[src/rtl/pixel_write_arbiter_if.sv]
`default_nettype none
// ============================================================================
// pixel_write_arbiter_if : request, clear and pixel-write signals of the arbiter
// Revision: 1.0
// ============================================================================
interface pixel_write_arbiter_if;
  logic        a_valid;
  logic [5:0]  a_x;
  logic [5:0]  a_y;
  logic [11:0] a_color;
  logic        a_ready;

  logic        b_valid;
  logic [5:0]  b_x;
  logic [5:0]  b_y;
  logic [11:0] b_color;
  logic        b_ready;

  logic        clear_req;
  logic        clear_busy;

  logic        write_en;
  logic [5:0]  write_x;
  logic [5:0]  write_y;
  logic [11:0] write_color;

  modport master (
    output a_valid, a_x, a_y, a_color, b_valid, b_x, b_y, b_color, clear_req,
    input  a_ready, b_ready, clear_busy, write_en, write_x, write_y, write_color
  );

  modport slave (
    input  a_valid, a_x, a_y, a_color, b_valid, b_x, b_y, b_color, clear_req,
    output a_ready, b_ready, clear_busy, write_en, write_x, write_y, write_color
  );
endinterface
`default_nettype wire

[src/rtl/pixel_write_arbiter.sv]
`default_nettype none
// ============================================================================
// pixel_write_arbiter : round-robin arbiter of two pixel writers, with an
//                       optional full-frame clear sweep (PIXEL_ARB_CLEAR_EN)
// Revision: 1.0
// ============================================================================
module pixel_write_arbiter #(
  parameter logic [11:0] CLEAR_COLOR = 12'h000
) (
  input  wire logic            clk,
  input  wire logic            rst_n,
  pixel_write_arbiter_if.slave bus
);
  logic        w_block;
  logic        w_grant_a;
  logic        w_grant_b;
  logic        w_clear_write;
  logic [11:0] w_clear_addr;
  logic        r_last_b;
  logic        r_write_en;
  logic [5:0]  r_write_x;
  logic [5:0]  r_write_y;
  logic [11:0] r_write_color;

`ifdef PIXEL_ARB_CLEAR_EN
  typedef enum logic [0:0] {
    ST_ARB   = 1'b0,
    ST_CLEAR = 1'b1
  } state_t;

  state_t      r_state;
  state_t      w_state_nxt;
  logic [11:0] r_sweep;
  logic [11:0] w_sweep_nxt;

  always_ff @(posedge clk or negedge rst_n) begin
    if (!rst_n) begin
      r_state <= ST_ARB;
      r_sweep <= '0;
    end else begin
      r_state <= w_state_nxt;
      r_sweep <= w_sweep_nxt;
    end
  end

  // Sweep counter wraps 4095 -> 0 on the final clear write, ready for the next clear
  always_comb begin
    w_state_nxt   = r_state;
    w_sweep_nxt   = '0;
    w_block       = 1'b0;
    w_clear_write = 1'b0;
    if (r_state == ST_CLEAR) begin
      w_block       = 1'b1;
      w_clear_write = 1'b1;
      w_sweep_nxt   = r_sweep + 12'd1;
      if (r_sweep == 12'hFFF) begin
        w_state_nxt = ST_ARB;
      end
    end else if (bus.clear_req) begin
      w_block     = 1'b1;
      w_state_nxt = ST_CLEAR;
    end
  end

  assign w_clear_addr   = r_sweep;
  assign bus.clear_busy = (r_state == ST_CLEAR);
`else
  logic w_unused_clear;
  assign w_unused_clear = bus.clear_req;
  assign w_block        = 1'b0;
  assign w_clear_write  = 1'b0;
  assign w_clear_addr   = '0;
  assign bus.clear_busy = 1'b0;
`endif

  // r_last_b set means B was granted most recently, so A wins the next contention
  assign w_grant_a = ~w_block & bus.a_valid & (~bus.b_valid | r_last_b);
  assign w_grant_b = ~w_block & bus.b_valid & (~bus.a_valid | ~r_last_b);

  assign bus.a_ready = w_grant_a;
  assign bus.b_ready = w_grant_b;

  always_ff @(posedge clk or negedge rst_n) begin
    if (!rst_n) begin
      r_last_b <= 1'b1;
    end else if (w_grant_a) begin
      r_last_b <= 1'b0;
    end else if (w_grant_b) begin
      r_last_b <= 1'b1;
    end
  end

  always_ff @(posedge clk or negedge rst_n) begin
    if (!rst_n) begin
      r_write_en    <= 1'b0;
      r_write_x     <= '0;
      r_write_y     <= '0;
      r_write_color <= '0;
    end else begin
      r_write_en <= w_grant_a | w_grant_b | w_clear_write;
      if (w_grant_a) begin
        r_write_x     <= bus.a_x;
        r_write_y     <= bus.a_y;
        r_write_color <= bus.a_color;
      end else if (w_grant_b) begin
        r_write_x     <= bus.b_x;
        r_write_y     <= bus.b_y;
        r_write_color <= bus.b_color;
      end else if (w_clear_write) begin
        r_write_x     <= w_clear_addr[5:0];
        r_write_y     <= w_clear_addr[11:6];
        r_write_color <= CLEAR_COLOR;
      end
    end
  end

  assign bus.write_en    = r_write_en;
  assign bus.write_x     = r_write_x;
  assign bus.write_y     = r_write_y;
  assign bus.write_color = r_write_color;
endmodule
`default_nettype wire

[src/flat_wrapper.sv]
// flat-port wrapper written by rule: the top's interface ports become plain ports
module pixel_write_arbiter_flat 
#(
  parameter logic [11:0] CLEAR_COLOR = 12'h000
)
  (clk, rst_n, bus_a_valid, bus_a_x, bus_a_y, bus_a_color, bus_b_valid, bus_b_x, bus_b_y, bus_b_color, bus_clear_req, bus_a_ready, bus_b_ready, bus_clear_busy, bus_write_en, bus_write_x, bus_write_y, bus_write_color);
  pixel_write_arbiter_if bus_i ();
  input  wire logic clk;
  input  wire logic rst_n;
  input wire logic [$bits(bus_i.a_valid)-1:0] bus_a_valid;
  input wire logic [$bits(bus_i.a_x)-1:0] bus_a_x;
  input wire logic [$bits(bus_i.a_y)-1:0] bus_a_y;
  input wire logic [$bits(bus_i.a_color)-1:0] bus_a_color;
  input wire logic [$bits(bus_i.b_valid)-1:0] bus_b_valid;
  input wire logic [$bits(bus_i.b_x)-1:0] bus_b_x;
  input wire logic [$bits(bus_i.b_y)-1:0] bus_b_y;
  input wire logic [$bits(bus_i.b_color)-1:0] bus_b_color;
  input wire logic [$bits(bus_i.clear_req)-1:0] bus_clear_req;
  output wire logic [$bits(bus_i.a_ready)-1:0] bus_a_ready;
  output wire logic [$bits(bus_i.b_ready)-1:0] bus_b_ready;
  output wire logic [$bits(bus_i.clear_busy)-1:0] bus_clear_busy;
  output wire logic [$bits(bus_i.write_en)-1:0] bus_write_en;
  output wire logic [$bits(bus_i.write_x)-1:0] bus_write_x;
  output wire logic [$bits(bus_i.write_y)-1:0] bus_write_y;
  output wire logic [$bits(bus_i.write_color)-1:0] bus_write_color;
  assign bus_i.a_valid = bus_a_valid;
  assign bus_i.a_x = bus_a_x;
  assign bus_i.a_y = bus_a_y;
  assign bus_i.a_color = bus_a_color;
  assign bus_i.b_valid = bus_b_valid;
  assign bus_i.b_x = bus_b_x;
  assign bus_i.b_y = bus_b_y;
  assign bus_i.b_color = bus_b_color;
  assign bus_i.clear_req = bus_clear_req;
  assign bus_a_ready = bus_i.a_ready;
  assign bus_b_ready = bus_i.b_ready;
  assign bus_clear_busy = bus_i.clear_busy;
  assign bus_write_en = bus_i.write_en;
  assign bus_write_x = bus_i.write_x;
  assign bus_write_y = bus_i.write_y;
  assign bus_write_color = bus_i.write_color;
  pixel_write_arbiter #(.CLEAR_COLOR(CLEAR_COLOR)) u_core (.clk(clk), .rst_n(rst_n), .bus(bus_i));
endmodule
[config.mk]
export PLATFORM = asap7
export DESIGN_NAME = pixel_write_arbiter_flat
export DESIGN_NICKNAME = d
export VERILOG_FILES = /design/src/rtl/pixel_write_arbiter_if.sv /design/src/rtl/pixel_write_arbiter.sv /design/src/flat_wrapper.sv
export SDC_FILE = /design/constraint.sdc
export NUM_CORES = 1
export LEC_CHECK = 0
export BUFFER_PORTS_ARGS = -buffer_cell BUFx3_ASAP7_75t_R
export CORE_ASPECT_RATIO = 0.8
export CORE_MARGIN = 2.5
export CORE_UTILIZATION = 40
export CORNER = TC
export DETAILED_ROUTE_END_ITERATION = 8
export PLACE_DENSITY = 0.79
export SETUP_SLACK_MARGIN = 40.0
export SYNTH_ARGS = -nofsm -noshare
export SYNTH_HDL_FRONTEND = slang
export SYNTH_SLANG_ARGS = --single-unit
[constraint.sdc]
# times in ps, capacitances in fF
create_clock -name clk -period 174 [get_ports clk]
set_input_delay 0 -clock clk [delete_from_list [all_inputs] [get_ports clk]]
set_output_delay 0 -clock clk [all_outputs]
set_load 1 [all_outputs]
==> metrics.log, run 1 <==
[metrics] result of the run: finished, violations left
[metrics] violated checks: negative hold slack, negative setup slack
[metrics] smallest hold slack: -44.2 ps
[metrics] total chip power: 0.512 mW
[metrics] final critical-path required period: 205 ps
[metrics] Place WS: -22.4 ps
[metrics] count of standard-cell rows: 24
[metrics] top cell types by occurrence after synthesis: 26 x DFFASRHQNx1, 26 x INVx1, 24 x AND3x1, 24 x AO21x1, 24 x NOR2x1
[metrics] proportion of total power due to net switching: 33.1%
[metrics] overall routed net length: 847 um
[metrics] Critical Path Max Stage Delay: 85 ps
[metrics] register share of total power: a little under two fifths
[metrics] final number of setup-violating endpoints: 26
[metrics] Buffers on Ports: 78
[metrics] routed len/inst: 1.91 um
[metrics] async set or reset register ratio after synthesis: 100%
[metrics] detailed-route vias per instance: between 5 and 6
[metrics] overall die width: 13.6 um
[metrics] transition time of the tightest slew-check pin: 120 ps
[metrics] cell type with the highest aggregate area in the netlist: DFFASRHQNx1
[metrics] class of the worst hold path: in -> reg
[metrics] leftover overflow at the end of global routing: 0
[metrics] leakage power figure: 31.1 nW
[metrics] final weighted congestion of routability-driven global placement: 0.520
[metrics] Worst Setup Start Kind: register
[metrics] overall die height: 11.8 um
[metrics] number of warnings reported in the yosys synthesis log: 1
[metrics] clock network fraction of total power: 14.8%
[metrics] Synth Instances: 171
[metrics] all-layer global routing usage: under 10%
[metrics] syn avg cell area: 0.137 um2
[metrics] wire length of the first global-routing pass: approximately 1200 um
[metrics] number of antenna repair diodes: 0
[metrics] Worst setup EP type: output port
[metrics] post-synth top area share: 42.1%
[metrics] switching power summed over all nets: roughly 0.17 mW
[metrics] final clock period utilization by the worst path: 118%
[metrics] Clock Path Buffers: 2
[metrics] critical path required time: 174 ps
[metrics] number of hold violations in the final report: 11
[metrics] share of post-route cells with drive strength above 1: ~58%
[metrics] Inserted Clock Buffers: 3
[metrics] HPWL after DPL: 515 um
[metrics] maximum net fanout on the critical path: 3
[metrics] Max Cap Violations: 0
[metrics] fmax: 4870 MHz
[metrics] flop and latch count out of synthesis: 26
[metrics] # H-tree levels: 1
[metrics] worst relative slew slack: 62.6%
[metrics] Clock Pin Slew Worst Setup and Hold Paths: between 40 and 50 ps
[metrics] GRT M2 Usage: 10.8%
[metrics] dominant cells by area after synthesis: DFFASRHQNx1 42%, AO221x1 9.3%, AND3x1 9.0%
[metrics] clock network latency to the later pin of the worst-skew pair: between 50 and 60 ps
[metrics] ordered cell list for the critical path: BUFx6f -> OA21x2 -> BUFx3
[metrics] Int Pwr: between 0.3 and 0.4 mW
[metrics] floorplan core area: 54.9 um2
[metrics] initial standard-cell utilization of the core: 42.6%
[metrics] final routed DRC violation total: 0
[metrics] number of optimization iterations in the first detailed-route pass: 4
[metrics] number of design-rule violations left by the first detailed-router iteration: 100
[metrics] most frequently used flop master after synthesis: DFFASRHQNx1
[metrics] Worst path slowest cell: DFFASRHQNx1
[metrics] CTS tree: built
[metrics] growth of design area from synthesis to finish: 78.0%
[metrics] grt M4 use: 3.19%
[metrics] distinct cell type count after synthesis: 19
[metrics] I/O pin count: 81
[metrics] via count: between 2000 and 3000
[metrics] buffering stage count on the worst path with inverters included: 2
[metrics] Worst Path Class, Setup: reg -> out
[metrics] worst-case vdd ir drop: 0.00377 V
[metrics] share of the yosys chip area belonging to registers: 42.1%
[metrics] remaining number of nets flagged by the antenna check after routing: 0
[metrics] vias in the first global route: 2392
[metrics] share of total power in combinational logic: 47.9%
[metrics] Power Density: 12300 nW/um2
[metrics] cell area after technology mapping: 23.4 um2
[metrics] routing layer with the top usage in global route: M3
[metrics] data arrival time at the worst-slack endpoint: 205 ps
[metrics] max-slew violation total from the final report: 0
[metrics] final setup margin: -31.1 ps
[metrics] GR Util M3: between 10% and 20%
[metrics] NumNets Final: 450
[metrics] critical path's top delay family: flip-flops
[metrics] overall die area: 161 um2
[metrics] setup repair after global routing missed its margin: true
[metrics] maximum number of pins on one net before global-route repair: 27
[metrics] Clock Root Buffer: BUFx2
[metrics] final clock skew: 4.66 ps
[metrics] number of sinks on the clock net: 26
[stage by stage]
step                area [um2]  std cells  TNS (ps)  util (%)
floorplan                 24.5        196      -247         -
global placement          31.7        313      -372      57.6
detailed placement        31.7        313      -477      57.6
CTS                       40.2        425      -679      73.2
global route              41.7        444      -832      75.8
finish                    41.7        444      -724      75.8
[worst paths after layout]
path                                                            start                               endpoint  slack, ps  cells after the start
worst min-delay path                                      bus_a_valid            u_core.r_last_b$_DFFE_PN1P_        -44                      2
max in group asynchronous                                       rst_n            u_core.r_last_b$_DFFE_PN1P_        107                      4
worst max register to register            u_core.r_last_b$_DFFE_PN1P_      u_core.bus.write_x[1]$_DFFE_PN0P_        -31                      4
worst min register to register  u_core.bus.write_color[9]$_DFFE_PN0P_  u_core.bus.write_color[9]$_DFFE_PN0P_         97                      3
worst max-delay path                      u_core.r_last_b$_DFFE_PN1P_                            bus_b_ready        -31                      3
min in group asynchronous                                       rst_n      u_core.bus.write_x[1]$_DFFE_PN0P_          1                      4
[power by group through the flow]
stage | Clock [mW] | Combinational (mW) | Sequential [mW]
floorplan | 0 | 0.110 | 0.193
global placement | 0 | 0.179 | 0.195
detailed placement | 0 | 0.181 | 0.196
CTS | 0.0775 | 0.231 | 0.191
global route | 0.0820 | 0.257 | 0.192
finish | 0.0759 | 0.245 | 0.191
[what timing repair did]
item | CTS | global route
hold endpoints to repair | 52 | 22
setup buffers | 4 | 4
endpoints found under the setup margin | 52 | 52
hold buffers | 101 | 15
gates cloned | 3 | 0
pin swaps | 2 | 0
resized for setup | 7 | 0
[area by class of cell]
type,count,area (um2)
Timing Repair Buffer,210,17.0
Fill cell,267,13.3
Multi-Input combinational cell,103,10.8
Sequential cell,26,9.86
Tap cell,48,1.40
Tie cell,27,1.18
Inverter,26,1.14
Clock buffer,3,0.219
Clock inverter,1,0.0729
[state kept, by name, indices dropped and copies added (netlist names)]
name / flops
u_core.bus.write_en: 1
u_core.r_last_b: 1
u_core.bus.write_x: 6
u_core.bus.write_y: 6
u_core.bus.write_color: 12
[per-layer routing]
| metal | part of all wire, % | up-vias | routed length [um] |
|---|---|---|---|
| M7 | 0 | - | 0 |
| M4 | 12 | 55 | 104 |
| M6 | 0 | 0 | 0 |
| M2 | 29 | 1334 | 247 |
| M3 | 50 | 198 | 423 |
| M5 | 8.4 | 0 | 71 |
| M1 | - | 1015 | - |
[kinds of logic after synthesis]
kind of cell,after synthesis,synth area share [%]
other,2,0.374
AOI/OAI and AO/OA,50,25.4
DFF,26,42.1
and+or+nand+nor,51,19.6
buffers and inverters,42,12.6
[cells in the final DEF (no fill, tap or decap), drive strengths merged]
master,Yosys,routed
TIEHI,1,26
AO21,24,24
OA21,1,1
BUF,16,213
TIELO,1,1
INV,26,27
OAI21,1,1
NAND2,1,1
AO221,24,24
NOR2,24,24
DFFASRHQN,26,26
OR2,1,1
AND3,24,24
AND2,1,3
Power figures use the tool's default switching activity.
==> run 2: changes to the inputs <==
--- a/config.mk
+++ b/config.mk
@@ -11,7 +11,7 @@
 export CORE_UTILIZATION = 40
 export CORNER = TC
 export DETAILED_ROUTE_END_ITERATION = 8
-export PLACE_DENSITY = 0.79
+export PLACE_DENSITY = 0.76
 export SETUP_SLACK_MARGIN = 40.0
 export SYNTH_ARGS = -nofsm -noshare
 export SYNTH_HDL_FRONTEND = slang
==> constraint.sdc (replaced) <==
# times in ps, capacitances in fF
create_clock -name clk -period 260 [get_ports clk]
set_input_delay 0 -clock clk [delete_from_list [all_inputs] [get_ports clk]]
set_output_delay 0 -clock clk [all_outputs]
set_load 1 [all_outputs]
==> metrics.log, run 2 (same netlist as run 1, synthesis figures left out) <==
[metrics] reg2reg setup slack: 43 ps (+73 ps)
[metrics] NumNets Final: 430 (-4.4%)
[metrics] via count: 2406 (-7.5%)
[metrics] data arrival time at the worst-slack endpoint: 256 ps (+51 ps)
[metrics] clock network latency to the later pin of the worst-skew pair: 50 ps (-2 ps)
[metrics] max FFs per register: 12 (unchanged)
[metrics] final routed DRC violation total: 0 (unchanged)
[metrics] overall die height: 11.8 um (unchanged)
[metrics] Clock Root Buffer: BUFx2
[metrics] share of post-route cells with drive strength above 1: 55.5% (-2.4 points)
[metrics] most used cells in the layout excluding fill and tap cells: 107 x BUFx2, 82 x BUFx3, 26 x INVx1, 26 x DFFASRHQNx1, 26 x TIEHIx1
[metrics] detailed-route vias per instance: 5.69 (-2.9%)
[metrics] Clock Path Buffers: 2 (unchanged)
[metrics] count of standard-cell rows: 24 (unchanged)
[metrics] M4 WL post-DR: 111 um (+6.7%)
[metrics] worst-case vdd ir drop: 0.00356 V (-5.4%)
[metrics] final critical-path required period: 217 ps
[metrics] transition time of the tightest slew-check pin: 119 ps (-0.286 ps)
[metrics] result of the run: finished, final reports clean
[metrics] final weighted congestion of routability-driven global placement: 0.529 (+1.6%)
[metrics] critical path required time: 299 ps (+125 ps)
[metrics] initial standard-cell utilization of the core: 42.6% (unchanged)
[metrics] leftover overflow at the end of global routing: 0 (unchanged)
[metrics] I/O pin count: 81 (unchanged)
[metrics] Max Cap Violations: 0 (unchanged)
[metrics] overall die area: 161 um2 (unchanged)
[metrics] number of optimization iterations in the first detailed-route pass: 4 (unchanged)
[metrics] final number of setup-violating endpoints: 0 (-100%)
[metrics] number of antenna repair diodes: 0 (unchanged)
[metrics] # H-tree levels: 1 (unchanged)
[metrics] overall die width: 13.6 um (unchanged)
[metrics] routed len/inst: 1.87 um (-1.7%)
[metrics] wire length of the first global-routing pass: 1140 um (-6.9%)
[metrics] maximum net fanout on the critical path: 13 (+10)
[metrics] number of design-rule violations left by the first detailed-router iteration: 59 (-41%)
[metrics] final clock skew: 3.80 ps (-0.866 ps)
[metrics] worst relative slew slack: 62.7% (+0.089 points)
[metrics] M3 wirelength from detailed routing: 365 um (-14%)
[metrics] overall routed net length: 793 um (-6.4%)
[metrics] HPWL after DPL: 521 um (+1.3%)
[metrics] Worst Path Class, Setup: reg -> reg
[metrics] CTS tree: built
[metrics] Inserted Clock Buffers: 3 (unchanged)
[metrics] leakage power figure: 29.2 nW (-5.9%)
[metrics] setup repair after global routing missed its margin: true
[metrics] floorplan core area: 54.9 um2 (unchanged)
[metrics] vias in the first global route: 2298 (-3.9%)
[metrics] Placed Cells: 310 (-0.96%)
[metrics] remaining number of nets flagged by the antenna check after routing: 0 (unchanged)
[metrics] maximum number of pins on one net before global-route repair: 37 (+37%)
[metrics] fin cells: 423 (-4.7%)
[metrics] Worst Setup Start Kind: register
[metrics] Worst setup EP type: register
[metrics] fill cell count: 289 (+8.2%)
[metrics] Buffers on Ports: 78 (unchanged)
[metrics] Power Density: 8490 nW/um2 (-31%)
[metrics] number of sinks on the clock net: 26 (unchanged)
[metrics] number of hold violations in the final report: 0 (-11)
[metrics] final clock period utilization by the worst path: 83.6%
[metrics] class of the worst hold path: in -> async
[metrics] all-layer global routing usage: 5.60% (-0.40 points)
[metrics] fmax: between 4000 and 5000 MHz
[metrics] leading cell type in the layout, fill and taps excluded: BUFx2
[metrics] sum of routed wire segments on M2: 260 um (+5.3%)
[metrics] max-slew violation total from the final report: 0 (unchanged)
[metrics] Setup TNS: 0 ps (+724 ps)
[metrics] Clock Pin Slew Worst Setup and Hold Paths: 43 ps (-2 ps)
[metrics] growth of design area from synthesis to finish: 70.7%
==> run 2: changes by cell type in the layout (fill, tap and decap cells not counted) <==
cell and change:
BUFx2 -13, BUFx6f -1, BUFx3 -6, INVx3 -1
==> run 2: repair_timing <==
item	in CTS	in global routing
hold buffers	101	2
setup buffers	0	4
endpoints found under the setup margin	1	4
hold endpoints to repair	52	2
gates cloned	0	3
pin swaps	0	2
gates resized for setup	3	3
==> run 2: layout make-up <==
cell class	count	area, um2	area share, %
flip-flops and latches	26	9.86	24.7
well taps	48	1.40	3.50
multi-input cells	103	10.8	27.1
repair buffers	190	15.3	38.4
clock buffers	3	0.219	0.547
inverters	26	1.14	2.84
tie cells	27	1.18	2.95
==> run 2: stage by stage <==
step | hold WS (ps) | util [%] | worst slack [ps] | total power, mW | instance area (um2)
5_1_grt | 5.27 | 72.8 | 36.8 | 0.353 | 40.0
3_3_place_gp | 11.5 | 57.0 | 67.9 | 0.250 | 31.3
4_1_cts | -2.57 | 70.9 | 38.9 | 0.330 | 39.0
6_report | 3.36 | 72.8 | 42.7 | 0.340 | 40.0
3_5_place_dp | 11.7 | 57.0 | 63.5 | 0.251 | 31.3
2_1_floorplan | -26.7 | - | 70.5 | 0.203 | 24.5
==> run 2: critical path, stage by stage, from the launching register on <==
cell and delay, ps:
DFFASRHQNx1 82, BUFx2 49, AND3x1 33, AO221x1 21
BUFx2 19
==> run 2: final timing paths <==
check | startpoint | endpoint | cells after the start
setup / recovery | u_core.r_last_b$_DFFE_PN1P_ | u_core.bus.write_color[3]$_DFFE_PN0P_ | 4
hold / removal | rst_n | u_core.bus.write_color[6]$_DFFE_PN0P_ | 4
setup reg to reg | u_core.r_last_b$_DFFE_PN1P_ | u_core.bus.write_color[3]$_DFFE_PN0P_ | 4
hold reg to reg | u_core.bus.write_x[5]$_DFFE_PN0P_ | u_core.bus.write_x[5]$_DFFE_PN0P_ | 4
max in group asynchronous | rst_n | u_core.r_last_b$_DFFE_PN1P_ | 4
min in group clk | bus_a_valid | u_core.bus.write_en$_DFF_PN0_ | 4
==> run 2: report_power, final <==
group	switching (mW)	total (mW)	leakage [nW]	internal [mW]
Sequential	0.0130	0.129	4.60	0.116
Clock	0.0343	0.0464	0.205	0.0122
Combinational	0.0632	0.164	24.4	0.101
==> run 2: per-layer routing <==
layer	share of wire [%]	global-route usage (%)	up-vias
M2	33	10.8	1205
M3	46	10.9	189
M1	-	-	974
M4	14	3.54	38
M7	0	0	-
M5	6.9	2.09	0
M6	0	0	0
==> run 3: changes to the inputs <==
--- a/config.mk
+++ b/config.mk
@@ -5,13 +5,14 @@
 export SDC_FILE = /design/constraint.sdc
 export NUM_CORES = 1
 export LEC_CHECK = 0
+export ABC_AREA = 1
 export BUFFER_PORTS_ARGS = -buffer_cell BUFx3_ASAP7_75t_R
 export CORE_ASPECT_RATIO = 0.8
 export CORE_MARGIN = 2.5
 export CORE_UTILIZATION = 40
 export CORNER = TC
 export DETAILED_ROUTE_END_ITERATION = 8
-export PLACE_DENSITY = 0.76
+export PLACE_DENSITY = 0.77
 export SETUP_SLACK_MARGIN = 40.0
 export SYNTH_ARGS = -nofsm -noshare
 export SYNTH_HDL_FRONTEND = slang
==> constraint.sdc (replaced) <==
# times in ps, capacitances in fF
create_clock -name clk -period 183 [get_ports clk]
set_input_delay 0 -clock clk [delete_from_list [all_inputs] [get_ports clk]]
set_output_delay 0 -clock clk [all_outputs]
set_load 1 [all_outputs]
==> metrics.log, run 3 <==
[metrics] result of the run: finished, violations left
[metrics] violated checks: negative setup slack
[metrics] Clock Pin Slew Worst Setup and Hold Paths: 43 ps (about the same)
[metrics] maximum number of pins on one net before global-route repair: 27 (-27%)
[metrics] leftover overflow at the end of global routing: 0 (unchanged)
[metrics] register share of total power: 31.9% (-6.0 points)
[metrics] fill cell count: 318 (+10%)
[metrics] Worst Setup Start Kind: register
[metrics] Max Cap Violations: 0 (unchanged)
[metrics] number of design-rule violations left by the first detailed-router iteration: 32 (-46%)
[metrics] number of hold violations in the final report: 0 (unchanged)
[metrics] most used cells in the layout excluding fill and tap cells: 129 x BUFx2, 114 x BUFx3, 48 x AOI21x1, 26 x DFFASRHQNx1, 26 x TIEHIx1
[metrics] final standard cell utilization of the core: 76.2% (+3.4 points)
[metrics] growth of design area from synthesis to finish: 77.2%
[metrics] share of the yosys chip area belonging to registers: 35.2% (-6.9 points)
[metrics] number of warnings reported in the yosys synthesis log: 1 (unchanged)
[metrics] Int Pwr: 0.347 mW (+52%)
[metrics] count of standard-cell rows: 26 (+8.3%)
[metrics] final clock skew: 3.95 ps (+0.151 ps)
[metrics] Inserted Clock Buffers: 3 (unchanged)
[metrics] via count: 2719 (+13%)
[metrics] most numerous cell in the Yosys netlist: AOI21x1
[metrics] remaining number of nets flagged by the antenna check after routing: 0 (unchanged)
[metrics] Synth Instances: 197 (+15%)
[metrics] number of sinks on the clock net: 26 (unchanged)
[metrics] switching power summed over all nets: 0.192 mW (+74%)
[metrics] detailed-route vias per instance: 5.31 (-6.6%)
[metrics] final routed DRC violation total: 0 (unchanged)
[metrics] worst reg-to-reg path cell count: 6 (+2)
[metrics] dominant cells by area after synthesis: DFFASRHQNx1 35%, AOI21x1 20%, NAND2x2 11%
[metrics] Clock Path Buffers: 2 (unchanged)
[metrics] maximum net fanout on the critical path: 2 (-11)
[metrics] overall die height: 12.5 um (+5.4%)
[metrics] Worst path slowest cell: DFFASRHQNx1
[metrics] worst setup path startpoint: u_core.r_last_b$_DFFE_PN1P_
[metrics] final setup margin: -30.1 ps (-72.9 ps)
[metrics] worst relative slew slack: 63.6% (+0.88 points)
[metrics] area of the multi-input gates: 14.5 um2 (+34%)
[metrics] critical path required time: 183 ps (-116 ps)
[metrics] Power Density: 10900 nW/um2 (+28%)
[metrics] all-layer global routing usage: 5.52% (-0.077 points)
[metrics] fmax: around 4700 MHz
[metrics] crit-path most repeated cell: BUFx6f
[metrics] number of antenna repair diodes: 0 (unchanged)
[metrics] I/O pin count: 81 (unchanged)
[metrics] wire length of the first global-routing pass: 1280 um (+12%)
[metrics] Clock Root Buffer: BUFx2
[metrics] reg-to-reg critical path startpoint: u_core.r_last_b$_DFFE_PN1P_
[metrics] proportion of total power due to net switching: 35.6% (+3.1 points)
[metrics] endpoint of the lowest-slack register-to-register path: u_core.bus.write_x[0]$_DFFE_PN0P_
[metrics] number of optimization iterations in the first detailed-route pass: 4 (unchanged)
[metrics] Worst setup EP type: output port
[metrics] cell area after technology mapping: 28.0 um2 (+20%)
[metrics] post-synth top area share: 35.2% (-6.9 points)
[metrics] setup repair after global routing missed its margin: true
[metrics] clock network fraction of total power: 12.3% (-1.4 points)
[metrics] final number of setup-violating endpoints: 26 (+26)
[metrics] Worst Path Class, Setup: reg -> out
[metrics] initial standard-cell utilization of the core: 43.0% (+0.36 points)
[metrics] distinct cell type count after synthesis: 17 (-2)
[metrics] floorplan core area: 65.2 um2 (+19%)
[metrics] NumNets Final: 515 (+20%)
[metrics] max FFs per register: 12 (unchanged)
[metrics] final weighted congestion of routability-driven global placement: 0.528 (about the same)
[metrics] Sequential cell area: 9.86 um2 (unchanged)
[metrics] leakage power figure: 40.9 nW (+40%)
[metrics] syn avg cell area: 0.142 um2 (+3.9%)
[metrics] clock network latency to the later pin of the worst-skew pair: 50 ps (about the same)
[metrics] flop and latch count out of synthesis: 26 (unchanged)
[metrics] capturing instance or port of the critical path: bus_a_ready
[metrics] top cell types by occurrence after synthesis: 48 x AOI21x1, 26 x AND2x2, 26 x DFFASRHQNx1, 24 x OAI21x1, 21 x NAND2x2
[metrics] overall die area: 179 um2 (+12%)
[metrics] Critical Path Max Stage Delay: 73 ps (-9 ps)
[metrics] transition time of the tightest slew-check pin: 117 ps (-2.80 ps)
[metrics] reg2reg setup slack: -29 ps (-72 ps)
[metrics] CTS tree: built
[metrics] async set or reset register ratio after synthesis: 100% (unchanged)
[metrics] overall die width: 14.4 um (+5.9%)
[metrics] final critical-path required period: between 200 and 250 ps
[metrics] share of post-route cells with drive strength above 1: 70.2% (+15 points)
[metrics] cell type with the highest aggregate area in the netlist: DFFASRHQNx1
[metrics] # H-tree levels: 1 (unchanged)
[metrics] worst-case vdd ir drop: 0.00412 V (+16%)
[metrics] ordered cell list for the critical path: BUFx3 -> NAND2x2 -> BUFx6f -> AND2x4 -> BUFx6f
[metrics] class of the worst hold path: in -> async
[metrics] HPWL after DPL: 575 um (+10%)
[metrics] total chip power: 0.540 mW (+59%)
[metrics] most frequently used flop master after synthesis: DFFASRHQNx1
[metrics] routed len/inst: 1.68 um (-11%)
[metrics] leading cell type in the layout, fill and taps excluded: BUFx2
[metrics] vias in the first global route: 2588 (+13%)
[metrics] overall routed net length: 859 um (+8.3%)
[metrics] share of total power in combinational logic: 55.9% (+7.5 points)
[metrics] final clock period utilization by the worst path: 116%
[metrics] Buffers on Ports: 78 (unchanged)
[metrics] max-slew violation total from the final report: 0 (unchanged)
[metrics] data arrival time at the worst-slack endpoint: 213 ps (-43 ps)
## run 3: changes by cell type in the layout (fill, tap and decap cells not counted), sizes merged, moves of 24 or more
cell and delta:
AOI21 +48, BUF +61, AND3 -24, NAND2 +25
AO221 -24, AO21 -24
## run 3: final cells by class
cell class / instances / share of cell area (%)
Clock buffer: 3 / 0.440
Inverter: 27 / 2.97
Tap cell: 52 / 3.05
Sequential cell: 26 / 19.8
Multi-Input combinational cell: 126 / 29.3
Tie cell: 27 / 2.38
Timing Repair Buffer: 251 / 42.0
## run 3: layer usage
layer,vias up,track usage [%],wire [um]
M1,1118,-,-
M2,1410,9.67,267
M3,142,11.5,432
M4,49,3.23,93
M5,0,2.47,65
M6,0,0,0
M7,-,0,0
## run 3: logic make-up after synthesis
group	count (synthesis)	synth area share, %
AOI/OAI and AO/OA	73	30.3
and+or+nand+nor	53	21.1
buffers and inverters	43	13.1
DFF	26	35.2
other	2	0.312
## run 3: how the worst min path moves through the flow
stage | start | to | slack, ps | depth (start not counted)
after floorplan | rst_n | u_core.r_last_b$_DFFE_PN1P_ | -27 | 0
after global placement | rst_n | u_core.bus.write_y[2]$_DFFE_PN0P_ | 12 | 1
after detailed placement | rst_n | u_core.bus.write_y[5]$_DFFE_PN0P_ | 12 | 1
after CTS | bus_a_valid | u_core.bus.write_x[1]$_DFFE_PN0P_ | -15 | 4
after global routing | bus_a_valid | u_core.bus.write_x[1]$_DFFE_PN0P_ | 2 | 5
final | rst_n | u_core.bus.write_y[2]$_DFFE_PN0P_ | 1 | 4
## run 3: through the flow
| step | area (um2) | instances | setup TNS, ps | setup slack [ps] | hold WS (ps) |
|---|---|---|---|---|---|
| floorplan | 29.1 | 222 | -85.3 | -5.07 | -26.7 |
| global route | 49.7 | 512 | -651 | -36.0 | 2.16 |
| CTS | 47.1 | 479 | -480 | -30.2 | -15.2 |
| global placement | 36.8 | 349 | 0 | 2.52 | 12.5 |
| finish | 49.7 | 512 | -514 | -30.1 | 1.43 |
| detailed placement | 36.8 | 349 | -3.61 | -2.27 | 12.3 |
## run 3: what timing repair did
item / CTS / global route
pin swaps: 3 / 3
hold buffers: 101 / 25
endpoints found under the setup margin: 52 / 52
gates resized for setup: 11 / 0
setup buffers: 26 / 8
endpoints found under the hold margin: 51 / 24
## run 3: critical path: cells and delay by family, from the launching register on
family,cells,cell delay (ps)
flip-flops,1,73
AND/OR/NAND/NOR,2,29
buffers and inverters,3,60
## run 3: power groups by stage
stage,logic [mW],clock network [mW],registers (mW)
after detailed placement,0.208,0,0.177
final,0.302,0.0661,0.172
after global placement,0.206,0,0.177
after floorplan,0.136,0,0.177
after CTS,0.283,0.0668,0.172
after global routing,0.316,0.0708,0.173
